### src/rtl/keypad_pkg.sv
// Shared constants and helpers for the 4x4 active-low matrix keypad scanner.
package keypad_pkg;

  localparam int NUM_COLS  = 4;
  localparam int NUM_ROWS  = 4;
  localparam int KEY_W     = 4;
  localparam int NUM_KEYS  = NUM_COLS * NUM_ROWS;
  localparam int COL_IDX_W = 2;

  localparam logic [NUM_COLS-1:0] COL0 = 4'b0111;
  localparam logic [NUM_COLS-1:0] COL1 = 4'b1011;
  localparam logic [NUM_COLS-1:0] COL2 = 4'b1101;
  localparam logic [NUM_COLS-1:0] COL3 = 4'b1110;

  typedef logic [NUM_KEYS-1:0] key_map_t;

  function automatic logic [NUM_COLS-1:0] col_strobe(input logic [COL_IDX_W-1:0] idx);
    case (idx)
      2'd0:    return COL0;
      2'd1:    return COL1;
      2'd2:    return COL2;
      default: return COL3;
    endcase
  endfunction

  function automatic logic [4:0] key_count(input key_map_t m);
    logic [4:0] n;
    n = '0;
    for (int i = 0; i < NUM_KEYS; i++) n = n + 5'(m[i]);
    return n;
  endfunction

  // Only meaningful when exactly one bit is set.
  function automatic logic [KEY_W-1:0] key_index(input key_map_t m);
    logic [KEY_W-1:0] idx;
    idx = '0;
    for (int i = NUM_KEYS - 1; i >= 0; i--) begin
      if (m[i]) idx = KEY_W'(i);
    end
    return idx;
  endfunction

endpackage

### src/rtl/keypad_scanner_scan_ring.sv
// Rotating column strobe: holds each column low for SCAN_DIV cycles and flags the sample cycle.
module scan_ring
  import keypad_pkg::*;
#(
  parameter int SCAN_DIV = 4
) (
  input  logic                 clock,
  input  logic                 reset,
  output logic [NUM_COLS-1:0]  col,
  output logic [COL_IDX_W-1:0] col_idx,
  output logic                 sample_en
);

  localparam int DWELL_W = $clog2(SCAN_DIV);

  logic [DWELL_W-1:0]   dwell_q, dwell_d;
  logic [COL_IDX_W-1:0] idx_q, idx_d;

  always_comb begin
    sample_en = (dwell_q == DWELL_W'(SCAN_DIV - 1));
    dwell_d   = dwell_q + 1'b1;
    idx_d     = idx_q;
    if (sample_en) begin
      dwell_d = '0;
      idx_d   = idx_q + 1'b1;
    end
  end

  always_ff @(posedge clock or posedge reset) begin
    if (reset) begin
      dwell_q <= '0;
      idx_q   <= '0;
    end else begin
      dwell_q <= dwell_d;
      idx_q   <= idx_d;
    end
  end

  assign col_idx = idx_q;
  assign col     = col_strobe(idx_q);

endmodule

### src/rtl/keypad_scanner.sv
// 4x4 keypad scanner: row synchronizer, per-frame matrix snapshot, frame debounce and press events.
module keypad_scanner
  import keypad_pkg::*;
#(
  parameter int SCAN_DIV       = 4,
  parameter int DEBOUNCE_SCANS = 3
) (
  input  logic                clock,
  input  logic                reset,
  input  logic [NUM_ROWS-1:0] row,
  output logic [NUM_COLS-1:0] col,
  output logic [KEY_W-1:0]    key_code,
  output logic                key_valid,
  output logic                key_held,
  output logic                multi_key
);

  localparam int STABLE_W = $clog2(DEBOUNCE_SCANS + 1);

  logic [COL_IDX_W-1:0] col_idx;
  logic                 sample_en;

  scan_ring #(
    .SCAN_DIV (SCAN_DIV)
  ) u_scan_ring (
    .clock     (clock),
    .reset     (reset),
    .col       (col),
    .col_idx   (col_idx),
    .sample_en (sample_en)
  );

  logic [NUM_ROWS-1:0] row_meta_q, row_sync_q;
  logic [NUM_ROWS-1:0] press;
  logic                frame_end;
  logic [4:0]          count;

  key_map_t             snap_q, snap_d;
  key_map_t             prev_q, prev_d;
  key_map_t             deb_q, deb_d;
  logic [STABLE_W-1:0]  stable_q, stable_d;
  logic [KEY_W-1:0]     code_q, code_d;
  logic                 valid_q, valid_d;
  logic                 held_q, held_d;
  logic                 multi_q, multi_d;

  assign press     = ~row_sync_q;
  assign frame_end = sample_en && (col_idx == COL_IDX_W'(NUM_COLS - 1));

  always_comb begin
    snap_d   = snap_q;
    prev_d   = prev_q;
    stable_d = stable_q;
    deb_d    = deb_q;
    code_d   = code_q;
    valid_d  = 1'b0;
    held_d   = held_q;
    multi_d  = multi_q;

    if (sample_en) snap_d[{col_idx, 2'b00} +: NUM_ROWS] = press;
    count = key_count(snap_d);

    // The frame-end decision sees the snapshot including the column just sampled.
    if (frame_end) begin
      if (snap_d == prev_q) begin
        if (stable_q != STABLE_W'(DEBOUNCE_SCANS)) stable_d = stable_q + 1'b1;
      end else begin
        stable_d = STABLE_W'(1);
        prev_d   = snap_d;
      end
      if (stable_d == STABLE_W'(DEBOUNCE_SCANS)) begin
        deb_d   = snap_d;
        held_d  = |snap_d;
        multi_d = (count >= 5'd2);
        if (count == 5'd1 && snap_d != deb_q) begin
          code_d  = key_index(snap_d);
          valid_d = 1'b1;
        end
      end
    end
  end

  // Synchronizer idles at all-ones so reset never looks like a full-row press.
  always_ff @(posedge clock or posedge reset) begin
    if (reset) begin
      row_meta_q <= '1;
      row_sync_q <= '1;
      snap_q     <= '0;
      prev_q     <= '0;
      deb_q      <= '0;
      stable_q   <= '0;
      code_q     <= '0;
      valid_q    <= 1'b0;
      held_q     <= 1'b0;
      multi_q    <= 1'b0;
    end else begin
      row_meta_q <= row;
      row_sync_q <= row_meta_q;
      snap_q     <= snap_d;
      prev_q     <= prev_d;
      deb_q      <= deb_d;
      stable_q   <= stable_d;
      code_q     <= code_d;
      valid_q    <= valid_d;
      held_q     <= held_d;
      multi_q    <= multi_d;
    end
  end

  assign key_code  = code_q;
  assign key_valid = valid_q;
  assign key_held  = held_q;
  assign multi_key = multi_q;

endmodule
### config.mk
export PLATFORM = asap7
export DESIGN_NAME = keypad_scanner
export DESIGN_NICKNAME = d
export VERILOG_FILES = /design/src/rtl/keypad_pkg.sv /design/src/rtl/keypad_scanner_scan_ring.sv /design/src/rtl/keypad_scanner.sv
export SDC_FILE = /design/constraint.sdc
export NUM_CORES = 1
export LEC_CHECK = 0
export ABC_AREA = 1
export BUFFER_PORTS_ARGS = -buffer_cell BUFx4_ASAP7_75t_R
export CAP_MARGIN = 20
export CORE_ASPECT_RATIO = 1.2
export CORE_UTILIZATION = 62
export CORNER = TC
export CTS_CLUSTER_DIAMETER = 20
export DETAILED_ROUTE_END_ITERATION = 16
export GPL_TIMING_DRIVEN = 0
export PLACE_DENSITY = 0.82
export REMOVE_ABC_BUFFERS = 1
export SYNTH_ARGS = -nofsm -noshare
export SYNTH_HDL_FRONTEND = slang
export SYNTH_SLANG_ARGS = --single-unit
### constraint.sdc
# times in ps, capacitances in fF
create_clock -name clock -period 940 [get_ports clock]
set_input_delay 188 -clock clock [delete_from_list [all_inputs] [get_ports clock]]
set_output_delay 188 -clock clock [all_outputs]
set_load 5 [all_outputs]
==> results.txt, run 1 <==
----------------------------------------------------
[GRT]
  Via count of the first global-routing pass ... between 3,000 and 4,000
  Gr ovfl total ... 0
  First-pass GRT wire length ... 1620 um
  Largest net degree at the start of global routing ... 34
  Overall fraction of global-route tracks in use ... under 10%

[Timing]
  Top achievable clock speed ... 1180 MHz
  Shortest period the worst path allows ... ~840 ps
  Count of pins over their slew limit ... 0
  Final-layout setup total negative slack ... 0 ps
  Setup violations, final ... 0
  Setup repair after global routing missed its margin ... no
  Slew at the pin closest to its max-slew limit ... ~160 ps
  Worst rel slew slack ... around half
  Hold Violations, Final ... 0
  Post-route fraction of the period consumed by the critical path ... between 80 and 90%
  Clock Skews ... 6.81 ps

[Logic synthesis]
  Synthesis-stage register bit count ... 69
  Number of unique standard cell types used by synthesis ... 35
  Average cell area after synthesis ... 0.148 um^2
  Share of the synthesized area in compound gates (AO/OA/AOI/OAI) ... 12.7%
  Proportion of register bits with asynchronous set or reset after synthesis ... 100%
  Post-synthesis simple-gate area fraction ... 26.3%
  Share of the yosys chip area belonging to registers ... between 40% and 50%
  Syn Inst Count ... 408
  Top flip-flop cell by instance count after synthesis ... DFFASRHQNx1_ASAP7_75t_R
  Dominant combinational cell family by area after synthesis ... simple AND/OR/NAND/NOR gates
  Post-synthesis share of cell area spent on xor and xnor gates ... roughly 8.0%
  Warning count from the yosys run ... 1
  Post-synthesis instance area ... 60.3 um^2
  Adder and majority cell fraction of the synthesized area ... 3.04%

[Floorplan]
  Placeable Area ... between 90 and 100 um^2
  Row Count ... 39
  Total I/O pin count ... 17
  Starting density of the core ... 63.9%
  DIE WIDTH ... 11.0 um
  Vertical die dimension ... 12.8 um
  Die footprint ... between 100 and 150 um^2

[Setup path]
  Critical-path cell with the highest stage delay ... DFFASRHQNx1_ASAP7_75t_R
  Dominant cell type by count on the critical path ... FAx1_ASAP7_75t_R
  Cell family with the largest share of critical-path delay ... adder cells
  Type of destination of the critical path ... flip-flop
  Critical path type ... reg2reg
  Critical path origin ... u_scan_ring.col_idx[0]
  Data arrival at the endpoint of the critical path ... 888 ps
  Reg2reg start ... u_scan_ring.col_idx[0]
  Critical Path, Cell by Cell ... INVx2 -> NOR2x1 -> NAND2x2 -> NOR2x1 -> AO21x1 -> FAx1 -> FAx1 -> FAx1 -> FAx1 -> INVx1 -> AND2x2 -> INVx2 -> FAx1 -> INVx1 -> NAND2x1 -> AOI221x1 -> AND3x1 -> AND2x2 -> OA21x2 -> INVx1 -> AOI21x1 -> NAND2x2 -> NAND2x1 -> OAI21x1
  Buf/Inv on CP ... 5
  Maximum net fanout on the critical path ... 5
  Startpoint class of the critical path ... flip-flop
  Required arrival time at the worst endpoint ... 984 ps
  Worst path max stage delay ... 104 ps

[Finish]
  Fin nets ... 511
  Area growth syn-to-layout ... 13.2%
  Number of inserted diodes ... 0
  Count of filler cells inserted in the layout ... 472
  Area of all placed cells without fillers ... just under 70 um^2
  Fraction of final layout cells sized beyond drive strength 1 ... 25.2%

[Power]
  Net switching power figure ... 0.0598 mW
  P_leak ... around 45 nW
  Cell area power density ... 2300 mW/mm^2
  Part of the total power dissipated in the clock network ... 30.8%
  Switching share of power ... a little under two fifths
  Part of the power in combinational logic ... 28.5%
  Total design power ... around 0.16 mW
  Worst IR Drop VDD ... 0.923 mV
  Cell internal pwr ... 0.0971 mW
  Sequential share of power ... 40.7%

[CTS]
  Number of buffers inserted for hold repair after clock tree synthesis ... 0
  Clock buffer count from CTS ... 9
  Worst-Skew Late Latency ... approximately 65 ps
  Maximum root-to-sink buffer count ... 2
  Root Driver ... BUFx2_ASAP7_75t_R
  Post-CTS Setup Repair Bufs ... 0
  Total number of H-tree levels ... 3
  Gates resized, CTS repair ... 0
  CTS tree ... built
  Clock sink count ... 69
  Clock-pin slew on the worst setup and hold paths ... 37 ps

[Detailed routing]
  TritonRoute pass-1 iters ... 2
  Sum of routed wire length over all layers ... around 980 um
  Via density per instance ... slightly above 6
  Number of nets with antenna violations after routing ... 0
  Via total after detailed routing ... 3,542
  M4 routed wirelength ... 68 um
  M3 Routed Length ... 535 um
  Number of remaining DRC errors ... 0
  Average wire per standard cell ... between 1.5 and 2 um
  Detailed Route Iter0 Violations ... 55
  WL M2 ... 352 um

[Placed design]
  Quantity of I/O buffers inserted on ports ... 16
  Routability congestion estimate ... 0.576
  Cell area reported after detailed placement ... approximately 67 um^2
  Post-DP HPWL ... 775 um

[Worst hold path]
  Hold Crit Start ... row_meta_q[2]
  HP Class ... reg2reg

[Status]
  Result of the run ... complete, no violations

[Flow run]
  Max Cap Viol ... 0

----------------------------------------------------
placed cells by master, fill, tap and decap left out, types with 2 or more instances in the layout:
cell                      n
AND2x2_ASAP7_75t_R       17
INVx5_ASAP7_75t_R         2
OAI21x1_ASAP7_75t_R      13
NAND3x1_ASAP7_75t_R       6
DFFASRHQNx1_ASAP7_75t_R  69
BUFx10_ASAP7_75t_R        2
AO21x2_ASAP7_75t_R       10
XNOR2x2_ASAP7_75t_R       5
OA21x2_ASAP7_75t_R        2
AND3x1_ASAP7_75t_R        9
NOR2x1_ASAP7_75t_R       59
FAx1_ASAP7_75t_R          9
AOI22x1_ASAP7_75t_R       2
INVx3_ASAP7_75t_R         4
BUFx2_ASAP7_75t_R         9
NAND3x2_ASAP7_75t_R       2
XOR2x1_ASAP7_75t_R        2
AND4x1_ASAP7_75t_R        2
XOR2x2_ASAP7_75t_R       23
AO21x1_ASAP7_75t_R       36
AOI21x1_ASAP7_75t_R       8
NAND2x1_ASAP7_75t_R      32
INVx1_ASAP7_75t_R        52
NOR2x2_ASAP7_75t_R        8
NAND2x2_ASAP7_75t_R      14
NOR3x1_ASAP7_75t_R        2
BUFx4_ASAP7_75t_R        16
INVx2_ASAP7_75t_R         6
TIEHIx1_ASAP7_75t_R      69
power by group through the flow:
stage,clock (mW),sequential (mW),combinational [mW]
floorplan,0,0.0658,0.0397
global placement,0,0.0661,0.0430
detailed placement,0,0.0660,0.0446
CTS,0.0486,0.0639,0.0447
global route,0.0519,0.0640,0.0470
finish,0.0483,0.0639,0.0448
final cells by class:
cell class | count | area [um^2] | area share [%]
clock buffers | 10 | 0.831 | 1.22
clock inverters | 5 | 0.437 | 0.641
inverters | 60 | 2.77 | 4.06
multi-input cells | 267 | 30.2 | 44.2
flip-flops and latches | 69 | 26.2 | 38.3
well taps | 78 | 2.27 | 3.33
tie cells | 69 | 3.02 | 4.42
repair buffers | 20 | 2.62 | 3.84
registers in the layout (all words and copies together) (netlist names), 2 cells and up:
name and flops:
deb_q 16, key_code 4, prev_q 16, row_meta_q 4
row_sync_q 4, snap_q 16, stable_q 2, u_scan_ring.col_idx 2
u_scan_ring.dwell_q 2
synth_stat cells (2+ instances only):
| library cell | count | area (um^2) |
|---|---|---|
| AND4x1_ASAP7_75t_R | 2 | 0.204 |
| OAI21x1_ASAP7_75t_R | 13 | 1.52 |
| NAND2x1_ASAP7_75t_R | 32 | 2.80 |
| NOR2x2_ASAP7_75t_R | 8 | 1.17 |
| NAND2x2_ASAP7_75t_R | 14 | 2.04 |
| BUFx6f_ASAP7_75t_R | 4 | 0.583 |
| AND2x2_ASAP7_75t_R | 17 | 1.49 |
| XOR2x2_ASAP7_75t_R | 23 | 3.69 |
| AOI22x1_ASAP7_75t_R | 2 | 0.292 |
| XOR2x1_ASAP7_75t_R | 2 | 0.350 |
| DFFASRHQNx1_ASAP7_75t_R | 69 | 26.2 |
| NAND3x1_ASAP7_75t_R | 6 | 0.962 |
| AO21x2_ASAP7_75t_R | 10 | 1.02 |
| NOR3x1_ASAP7_75t_R | 2 | 0.321 |
| AND3x1_ASAP7_75t_R | 9 | 0.787 |
| NOR2x1_ASAP7_75t_R | 59 | 5.16 |
| NAND3x2_ASAP7_75t_R | 2 | 0.583 |
| OA21x2_ASAP7_75t_R | 2 | 0.204 |
| XNOR2x2_ASAP7_75t_R | 5 | 0.802 |
| FAx1_ASAP7_75t_R | 9 | 1.84 |
| INVx2_ASAP7_75t_R | 5 | 0.292 |
| AO21x1_ASAP7_75t_R | 36 | 3.15 |
| INVx1_ASAP7_75t_R | 53 | 2.32 |
| BUFx3_ASAP7_75t_R | 5 | 0.437 |
| AOI21x1_ASAP7_75t_R | 8 | 0.933 |
| INVx3_ASAP7_75t_R | 2 | 0.146 |
worst paths after layout:
kind	end	slack, ps	cells after the start
worst min-delay path	row_sync_q[2]	44	1
worst min register to register	row_sync_q[2]	44	1
max in group asynchronous	row_meta_q[0]	680	4
worst max register to register	key_code[1]	96	24
worst max-delay path	key_code[1]	96	24
min in group asynchronous	u_scan_ring.dwell_q[0]	147	2
logic make-up (layout without fill, tap and decap cells):
kind of cell | count (synthesis) | after routing
AO/OA/AOI/OAI | 74 | 74
XOR/XNOR | 30 | 30
adder cells (fa/ha/maj) | 9 | 9
buffers and inverters | 71 | 95
flip-flops | 69 | 69
other | 1 | 69
AND/OR/NAND/NOR | 154 | 154
worst reg2reg max path, stage delays in order (launching register included):
cell,delay [ps]
DFFASRHQNx1_ASAP7_75t_R,104
INVx2_ASAP7_75t_R,32
NOR2x1_ASAP7_75t_R,25
NAND2x2_ASAP7_75t_R,26
NOR2x1_ASAP7_75t_R,15
AO21x1_ASAP7_75t_R,43
FAx1_ASAP7_75t_R,75
FAx1_ASAP7_75t_R,77
FAx1_ASAP7_75t_R,76
FAx1_ASAP7_75t_R,76
INVx1_ASAP7_75t_R,18
AND2x2_ASAP7_75t_R,23
INVx2_ASAP7_75t_R,9
FAx1_ASAP7_75t_R,21
INVx1_ASAP7_75t_R,17
NAND2x1_ASAP7_75t_R,14
AOI221x1_ASAP7_75t_R,19
AND3x1_ASAP7_75t_R,22
AND2x2_ASAP7_75t_R,18
OA21x2_ASAP7_75t_R,16
INVx1_ASAP7_75t_R,11
AOI21x1_ASAP7_75t_R,23
NAND2x2_ASAP7_75t_R,33
NAND2x1_ASAP7_75t_R,19
OAI21x1_ASAP7_75t_R,10
per-stage QoR:
step / utilization (%) / worst slack (ps) / instances / hold WS (ps)
2_1_floorplan: - / 157 / 465 / 46.6
3_3_place_gp: 69.9 / 110 / 559 / 46.7
3_5_place_dp: 71.0 / 103 / 563 / 47.2
4_1_cts: 72.3 / 96.7 / 578 / 44.7
5_1_grt: 72.3 / 61.9 / 578 / 44.8
6_report: 72.3 / 95.7 / 578 / 44.5
per-layer routing:
layer | track usage (%) | vias to the layer above | share of wire, %
M7 | 0 | - | 0
M6 | 0 | 0 | 0
M5 | 2.85 | 0 | 2.1
M4 | 1.62 | 23 | 7.0
M3 | 19.5 | 169 | 55
M2 | 20.6 | 2008 | 36
M1 | - | 1342 | -
(Power assumes the default switching activity.)
==> inputs of run 2 (changes only) <==
--- a/config.mk
+++ b/config.mk
@@ -15,7 +15,10 @@
 export DETAILED_ROUTE_END_ITERATION = 16
 export GPL_TIMING_DRIVEN = 0
 export PLACE_DENSITY = 0.82
+export RECOVER_POWER = 100
 export REMOVE_ABC_BUFFERS = 1
 export SYNTH_ARGS = -nofsm -noshare
 export SYNTH_HDL_FRONTEND = slang
+export SYNTH_HIERARCHICAL = 1
+export SYNTH_MINIMUM_KEEP_SIZE = 0
 export SYNTH_SLANG_ARGS = --single-unit
==> results.txt, run 2 <==
----------------------------------------------------
[Power]
  Part of the power in combinational logic ... 25.5% (-3.0 points)
  Part of the total power dissipated in the clock network ... 37.4% (+6.6 points)
  Cell area power density ... 2430 mW/mm^2 (+5.5%)
  Worst IR Drop VDD ... 1.32 mV (+43%)
  Switching share of power ... 34.9% (-3.2 points)
  Net switching power figure ... 0.0605 mW (+1.1%)
  P_leak ... 46.5 nW (+2.9%)
  Sequential share of power ... 37.0% (-3.7 points)
  Cell internal pwr ... 0.113 mW (+16%)

[Setup path]
  Critical-path cell with the highest stage delay ... FAx1_ASAP7_75t_R
  Required arrival time at the worst endpoint ... 985 ps (about the same)
  End of the worst register-to-register path ... key_code[3]
  Startpoint class of the critical path ... flip-flop
  Dominant cell type by count on the critical path ... FAx1_ASAP7_75t_R
  Critical path type ... reg2reg
  Maximum net fanout on the critical path ... 10 (+5)
  Worst path max stage delay ... 91 ps (-13 ps)
  Reg2reg start ... u_scan_ring/col_idx[1]
  Worst-case register-to-register setup slack ... 74 ps (-21 ps)
  Type of destination of the critical path ... flip-flop
  Number of cells traversed by the worst register-to-register path ... 19 (-21%)
  Critical Path, Cell by Cell ... INVx1 -> INVx4 -> AND3x1 -> NAND2x1 -> NAND2x1 -> FAx1 -> FAx1 -> FAx1 -> FAx1 -> INVx1 -> AND3x1 -> FAx1 -> AND3x1 -> OA211x2 -> NAND3x1 -> AOI21x1 -> INVx2 -> NOR2x2 -> OAI21x1
  Data arrival at the endpoint of the critical path ... 911 ps (+23 ps)

[CTS]
  Clock sink count ... 69 (unchanged)
  Worst-Skew Late Latency ... 64 ps (-2 ps)
  Post-CTS Setup Repair Bufs ... 0 (unchanged)
  Total number of H-tree levels ... 3 (unchanged)
  Root Driver ... BUFx4_ASAP7_75t_R
  CTS tree ... built
  Maximum root-to-sink buffer count ... 2 (unchanged)
  Clock-pin slew on the worst setup and hold paths ... 24 ps (-13 ps)
  Clock buffer count from CTS ... 9 (unchanged)
  Gates resized, CTS repair ... 0 (unchanged)
  Number of buffers inserted for hold repair after clock tree synthesis ... 0 (unchanged)

[Flow run]
  Max Cap Viol ... 0 (unchanged)

[GRT]
  Overall fraction of global-route tracks in use ... 9.25% (+0.13 points)
  Largest net degree at the start of global routing ... 25 (-26%)
  First-pass GRT wire length ... 1760 um (+8.8%)
  Via count of the first global-routing pass ... 3,752 (+16%)
  Gr ovfl total ... 0 (unchanged)

[Placed design]
  Quantity of I/O buffers inserted on ports ... 16 (unchanged)
  Routability congestion estimate ... 0.575 (-0.10%)
  Post-DP HPWL ... 812 um (+4.9%)

[Logic synthesis]
  Most area-hungry cell type in the Yosys netlist ... DFFASRHQNx1_ASAP7_75t_R
  Number of unique standard cell types used by synthesis ... 32 (-8.6%)
  Post-synthesis instance area ... 64.7 um^2 (+7.2%)
  Top flip-flop cell by instance count after synthesis ... DFFASRHQNx1_ASAP7_75t_R
  Share of the synthesized area in the top cell type ... 40.4% (-2.9 points)
  Most common cell in the netlist ... DFFASRHQNx1_ASAP7_75t_R
  Syn Inst Count ... 449 (+10%)
  Top cells by instance count after synthesis ... DFFASRHQNx1_ASAP7_75t_R, INVx1_ASAP7_75t_R, NAND2x1_ASAP7_75t_R
  Largest cells by area after synthesis ... DFFASRHQNx1_ASAP7_75t_R, NAND2x1_ASAP7_75t_R, NOR2x1_ASAP7_75t_R, OAI21x1_ASAP7_75t_R, XOR2x2_ASAP7_75t_R
  Share of the yosys chip area belonging to registers ... 40.4% (-2.9 points)
  Average cell area after synthesis ... 0.144 um^2 (-2.5%)
  Warning count from the yosys run ... 33 (+32)
  Proportion of register bits with asynchronous set or reset after synthesis ... 100% (unchanged)
  Synthesis-stage register bit count ... 69 (unchanged)

[Detailed routing]
  Sum of routed wire length over all layers ... 1040 um (+6.0%)
  Average wire per standard cell ... 1.66 um (-1.6%)
  Number of nets with antenna violations after routing ... 0 (unchanged)
  TritonRoute pass-1 iters ... 4 (+2)
  Detailed Route Iter0 Violations ... 67 (+22%)
  Via total after detailed routing ... 3,881 (+9.6%)
  Number of remaining DRC errors ... 0 (unchanged)
  Via density per instance ... 6.23 (+1.7%)

[Finish]
  Area growth syn-to-layout ... 10.4%
  Registers with the most flip-flops ... deb_q: 16 flops, prev_q: 16 flops, snap_q: 16 flops
  Number of inserted diodes ... 0 (unchanged)
  Count of filler cells inserted in the layout ... 502 (+6.4%)
  Fin nets ... 551 (+7.8%)
  Commonest non-fill, non-tap cells in the layout ... DFFASRHQNx1_ASAP7_75t_R, TIEHIx1_ASAP7_75t_R, INVx1_ASAP7_75t_R, NAND2x1_ASAP7_75t_R, NOR2x1_ASAP7_75t_R
  FF+latch area ... 26.2 um^2 (unchanged)
  Multi-input logic area ... 32.6 um^2 (+8.2%)
  Fraction of final layout cells sized beyond drive strength 1 ... 18.1% (-7.1 points)
  Fin util ... 69.5% (-2.9 points)

[Worst hold path]
  Hold Crit Depth ... 1 (unchanged)
  Worst hold endpoint ... row_sync_q[3]
  HP Class ... reg2reg
  Hold Crit Start ... row_meta_q[3]

[Timing]
  Setup repair after global routing missed its margin ... no
  Final-layout setup total negative slack ... 0 ps (unchanged)
  Hold Violations, Final ... 0 (unchanged)
  Setup violations, final ... 0 (unchanged)
  Clock Skews ... 3.71 ps (-3.10 ps)
  Shortest period the worst path allows ... 866 ps (+21.5 ps)
  Top achievable clock speed ... 1160 MHz (-2.5%)
  Worst rel slew slack ... 37.1% (-14 points)
  Slew at the pin closest to its max-slew limit ... 201 ps (+44.6 ps)
  Count of pins over their slew limit ... 0 (unchanged)
  Post-route fraction of the period consumed by the critical path ... 92.1% (+2.3 points)

[Floorplan]
  Placeable Area ... 103 um^2 (+8.9%)
  DIE WIDTH ... 11.3 um (+2.9%)
  Starting density of the core ... 62.9% (-0.98 points)
  Vertical die dimension ... 13.2 um (+3.0%)
  Die footprint ... 149 um^2 (+6.0%)
  Row Count ... 41 (+5.1%)
  Total I/O pin count ... 17 (unchanged)

[Status]
  Result of the run ... complete, no violations

----------------------------------------------------
run 2: critical path: cells and delay by family, from the launching register on:
family                     cells  cell delay [ps]
DFF                            1               76
adders and majority gates      5              325
AOI/OAI and AO/OA              3               82
buffers and inverters          4              139
and+or+nand+nor                7              217
run 2: worst max path at each step:
| stage | startpoint | end | slack (ps) | cells past startpoint |
|---|---|---|---|---|
| global placement | u_scan_ring/dwell_q[0] | key_code[1] | 117 | 19 |
| finish | u_scan_ring/col_idx[1] | key_code[3] | 74 | 19 |
| floorplan | u_scan_ring/dwell_q[0] | key_code[1] | 186 | 19 |
| detailed placement | u_scan_ring/dwell_q[0] | key_code[2] | 109 | 19 |
| CTS | u_scan_ring/dwell_q[0] | key_code[2] | 111 | 19 |
| global route | u_scan_ring/col_idx[1] | key_code[3] | 36 | 20 |
run 2: through the flow:
step	hold WS [ps]	cell area, um^2	cells	total power [mW]	setup slack, ps
floorplan	46.6	65.9	504	0.106	186
finish	46.3	71.4	623	0.173	74.3
CTS	46.3	73.1	623	0.174	111
global placement	46.8	70.0	602	0.110	117
detailed placement	47.5	71.3	607	0.111	109
global route	47.7	71.4	623	0.179	36.2
run 2: kinds of logic after synthesis:
group,count (synthesis),synth area share [%]
compound gates,78,12.8
fa+ha+maj,9,2.84
buf+inv,85,7.89
other cells,2,0.135
flops,69,40.4
simple gates,175,28.2
xor+xnor,31,7.77
run 2: per-layer routing:
layer	vias to the layer above	track usage, %	wire length (um)
M7	-	0	0
M6	0	0	0
M5	0	3.22	35
M4	34	2.40	83
M3	189	19.7	568
M2	2195	19.9	349
M1	1463	-	-
run 2: power by group through the flow:
stage               Clock, mW  Combinational, mW  Sequential, mW
global placement            0             0.0436          0.0660
detailed placement          0             0.0453          0.0659
CTS                    0.0649             0.0453          0.0642
finish                 0.0649             0.0443          0.0642
global route           0.0681             0.0464          0.0643
floorplan                   0             0.0405          0.0657
run 2: cell type report:
class | count | share of cell area [%]
Tap cell | 82 | 3.35
Clock buffer | 12 | 2.14
Sequential cell | 69 | 36.6
Multi-Input combinational cell | 293 | 45.7
Tie cell | 69 | 4.23
Clock inverter | 4 | 0.449
Timing Repair Buffer | 21 | 2.80
Inverter | 73 | 4.72
==> inputs of run 3 (changes only) <==
--- a/config.mk
+++ b/config.mk
@@ -9,12 +9,11 @@
 export BUFFER_PORTS_ARGS = -buffer_cell BUFx4_ASAP7_75t_R
 export CAP_MARGIN = 20
 export CORE_ASPECT_RATIO = 1.2
-export CORE_UTILIZATION = 62
+export CORE_UTILIZATION = 40
 export CORNER = TC
 export CTS_CLUSTER_DIAMETER = 20
 export DETAILED_ROUTE_END_ITERATION = 16
 export GPL_TIMING_DRIVEN = 0
-export PLACE_DENSITY = 0.82
 export RECOVER_POWER = 100
 export REMOVE_ABC_BUFFERS = 1
 export SYNTH_ARGS = -nofsm -noshare
==> constraint.sdc (replaced) <==
# times in ps, capacitances in fF
create_clock -name clock -period 940 [get_ports clock]
set_input_delay 188 -clock clock [delete_from_list [all_inputs] [get_ports clock]]
set_output_delay 188 -clock clock [all_outputs]
set_load 0.5 [all_outputs]
==> results.txt, run 3 (synthesized netlist as in run 2, its figures left out) <==
----------------------------------------------------
[CTS]
  CTS tree ... built
  Clock-pin slew on the worst setup and hold paths ... 24 ps (about the same)
  Worst-Skew Late Latency ... 63 ps (about the same)
  Number of buffers inserted for hold repair after clock tree synthesis ... 0 (unchanged)
  Post-CTS Setup Repair Bufs ... 0 (unchanged)
  Clock sink count ... 69 (unchanged)
  Root Driver ... BUFx4_ASAP7_75t_R
  Clock buffer count from CTS ... 9 (unchanged)
  Maximum root-to-sink buffer count ... 2 (unchanged)
  Gates resized, CTS repair ... 0 (unchanged)
  Total number of H-tree levels ... 3 (unchanged)

[Floorplan]
  DIE WIDTH ... 13.6 um (+20%)
  Die footprint ... 217 um^2 (+45%)
  Starting density of the core ... 40.7% (-22 points)
  Placeable Area ... 159 um^2 (+55%)
  Vertical die dimension ... 15.9 um (+21%)
  Row Count ... 51 (+24%)
  Total I/O pin count ... 17 (unchanged)

[Power]
  Worst IR Drop VDD ... 0.761 mV (-42%)
  Cell area power density ... 2390 mW/mm^2 (-1.6%)
  P_leak ... 46.6 nW (+0.11%)

[Setup path]
  Critical-path cell with the highest stage delay ... DFFASRHQNx1_ASAP7_75t_R
  Cell family with the largest share of critical-path delay ... adder cells
  Worst-case register-to-register setup slack ... 88 ps (+14 ps)
  Critical path type ... reg2reg
  Required arrival time at the worst endpoint ... 984 ps (-2 ps)
  Number of cells traversed by the worst register-to-register path ... 20 (+1)
  Startpoint class of the critical path ... flip-flop
  Reg2reg start ... u_scan_ring/dwell_q[0]
  Worst path max stage delay ... 81 ps (-10 ps)
  Dominant cell type by count on the critical path ... FAx1_ASAP7_75t_R
  Critical Path, Cell by Cell ... NOR2x2 -> INVx4 -> NOR2x1 -> AO21x1 -> NAND2x1 -> INVx1 -> FAx1 -> FAx1 -> FAx1 -> FAx1 -> INVx1 -> AND3x1 -> FAx1 -> AND3x1 -> OA211x2 -> NAND3x1 -> AOI21x1 -> INVx1 -> NOR2x2 -> OAI21x1
  Maximum net fanout on the critical path ... 17 (+7)
  Data arrival at the endpoint of the critical path ... 895 ps (-16 ps)
  End of the worst register-to-register path ... key_code[3]
  Type of destination of the critical path ... flip-flop
  Buf/Inv on CP ... 4 (unchanged)

[GRT]
  First-pass GRT wire length ... 1770 um (+0.51%)
  Largest net degree at the start of global routing ... 26 (+4.0%)
  Via count of the first global-routing pass ... 3,640 (-3.0%)
  Overall fraction of global-route tracks in use ... 6.54% (-2.7 points)
  Gr ovfl total ... 0 (unchanged)

[Timing]
  Setup violations, final ... 0 (unchanged)
  Worst rel slew slack ... 41.3% (+4.2 points)
  Count of pins over their slew limit ... 0 (unchanged)
  Top achievable clock speed ... 1170 MHz (+1.7%)
  Setup repair after global routing missed its margin ... no
  Post-route fraction of the period consumed by the critical path ... 90.6% (-1.5 points)
  Clock Skews ... 4.40 ps (+0.688 ps)
  Slew at the pin closest to its max-slew limit ... 188 ps (-13.5 ps)
  Hold Violations, Final ... 0 (unchanged)
  Shortest period the worst path allows ... 852 ps (-14.2 ps)
  Final-layout setup total negative slack ... 0 ps (unchanged)

[Detailed routing]
  Uppermost routed layer ... M5
  M3 Routed Length ... 592 um (+4.2%)
  Number of nets with antenna violations after routing ... 0 (unchanged)
  TritonRoute pass-1 iters ... 2 (-2)
  Detailed Route Iter0 Violations ... 118 (+76%)
  Via total after detailed routing ... 3,711 (-4.4%)
  Sum of routed wire length over all layers ... 1070 um (+2.8%)
  M4 routed wirelength ... 42 um (-49%)
  Number of remaining DRC errors ... 0 (unchanged)
  Average wire per standard cell ... 1.66 um (-0.40%)
  WL M2 ... 409 um (+17%)
  Via density per instance ... 5.77 (-7.4%)

[Placed design]
  Quantity of I/O buffers inserted on ports ... 16 (unchanged)
  Post-DP HPWL ... 828 um (+1.9%)
  Routability congestion estimate ... 0.545 (-5.2%)

[Finish]
  Fin util ... 45.3% (-24 points)
  Area growth syn-to-layout ... 11.3%
  Registers with the most flip-flops ... deb_q: 16 flops, prev_q: 16 flops, snap_q: 16 flops
  Number of inserted diodes ... 0 (unchanged)
  Fraction of final layout cells sized beyond drive strength 1 ... 18.5% (+0.37 points)
  Commonest non-fill, non-tap cells in the layout ... DFFASRHQNx1_ASAP7_75t_R, TIEHIx1_ASAP7_75t_R, INVx1_ASAP7_75t_R, NAND2x1_ASAP7_75t_R, NOR2x1_ASAP7_75t_R
  Fin nets ... 551 (unchanged)

[Worst hold path]
  Worst hold endpoint ... row_sync_q[2]
  Hold Crit Depth ... 1 (unchanged)
  Hold Crit Start ... row_meta_q[2]
  HP Class ... reg2reg

[Flow run]
  Max Cap Viol ... 0 (unchanged)

[Status]
  Result of the run ... complete, no violations

----------------------------------------------------
==> run 3: changes by cell type in the layout (fill, tap and decap cells not counted) <==
cell,previous run,this run
INVx3_ASAP7_75t_R,3,2
INVx4_ASAP7_75t_R,3,4
INVx2_ASAP7_75t_R,3,5
INVx1_ASAP7_75t_R,67,65
BUFx10_ASAP7_75t_R,3,2
BUFx8_ASAP7_75t_R,0,1
==> run 3: worst max-delay path by stage <==
stage	depth (start not counted)	slack, ps	from	end
2_1_floorplan	19	186	u_scan_ring/dwell_q[0]	key_code[1]
3_3_place_gp	19	112	u_scan_ring/dwell_q[0]	key_code[2]
3_5_place_dp	19	107	u_scan_ring/dwell_q[0]	key_code[1]
4_1_cts	19	108	u_scan_ring/dwell_q[0]	key_code[1]
5_1_grt	20	49	u_scan_ring/dwell_q[0]	key_code[3]
6_report	20	88	u_scan_ring/dwell_q[0]	key_code[3]
==> run 3: metal layers <==
| metal | up-vias | GRT usage (%) |
|---|---|---|
| M2 | 2143 | 13.7 |
| M7 | - | 0 |
| M3 | 91 | 14.7 |
| M6 | 0 | 0 |
| M1 | 1462 | - |
| M4 | 15 | 1.37 |
| M5 | 0 | 1.92 |
==> run 3: cell type report <==
cell class / instances / area [um^2]
Multi-Input combinational cell: 293 / 32.6
Sequential cell: 69 / 26.2
Clock buffer: 12 / 1.50
Inverter: 73 / 3.40
Clock inverter: 4 / 0.335
Timing Repair Buffer: 21 / 2.00
Fill cell: 811 / 87.1
Tap cell: 102 / 2.97
Tie cell: 69 / 3.02
==> run 3: through the flow <==
step / cell area (um^2) / std cells / total power, mW / hold slack [ps] / setup slack, ps
floorplan: 65.9 / 504 / 0.106 / 46.6 / 186
global placement: 70.6 / 622 / 0.110 / 46.7 / 112
detailed placement: 71.9 / 627 / 0.111 / 46.9 / 107
CTS: 73.7 / 643 / 0.175 / 46.0 / 108
global route: 72.0 / 643 / 0.179 / 46.9 / 48.5
finish: 72.0 / 643 / 0.172 / 45.8 / 88.5
==> run 3: power by group <==
part / switching (mW) / internal [mW] / total [mW]
Sequential: 0.00184 / 0.0623 / 0.0641
Combinational: 0.0256 / 0.0181 / 0.0437
Clock: 0.0326 / 0.0316 / 0.0642
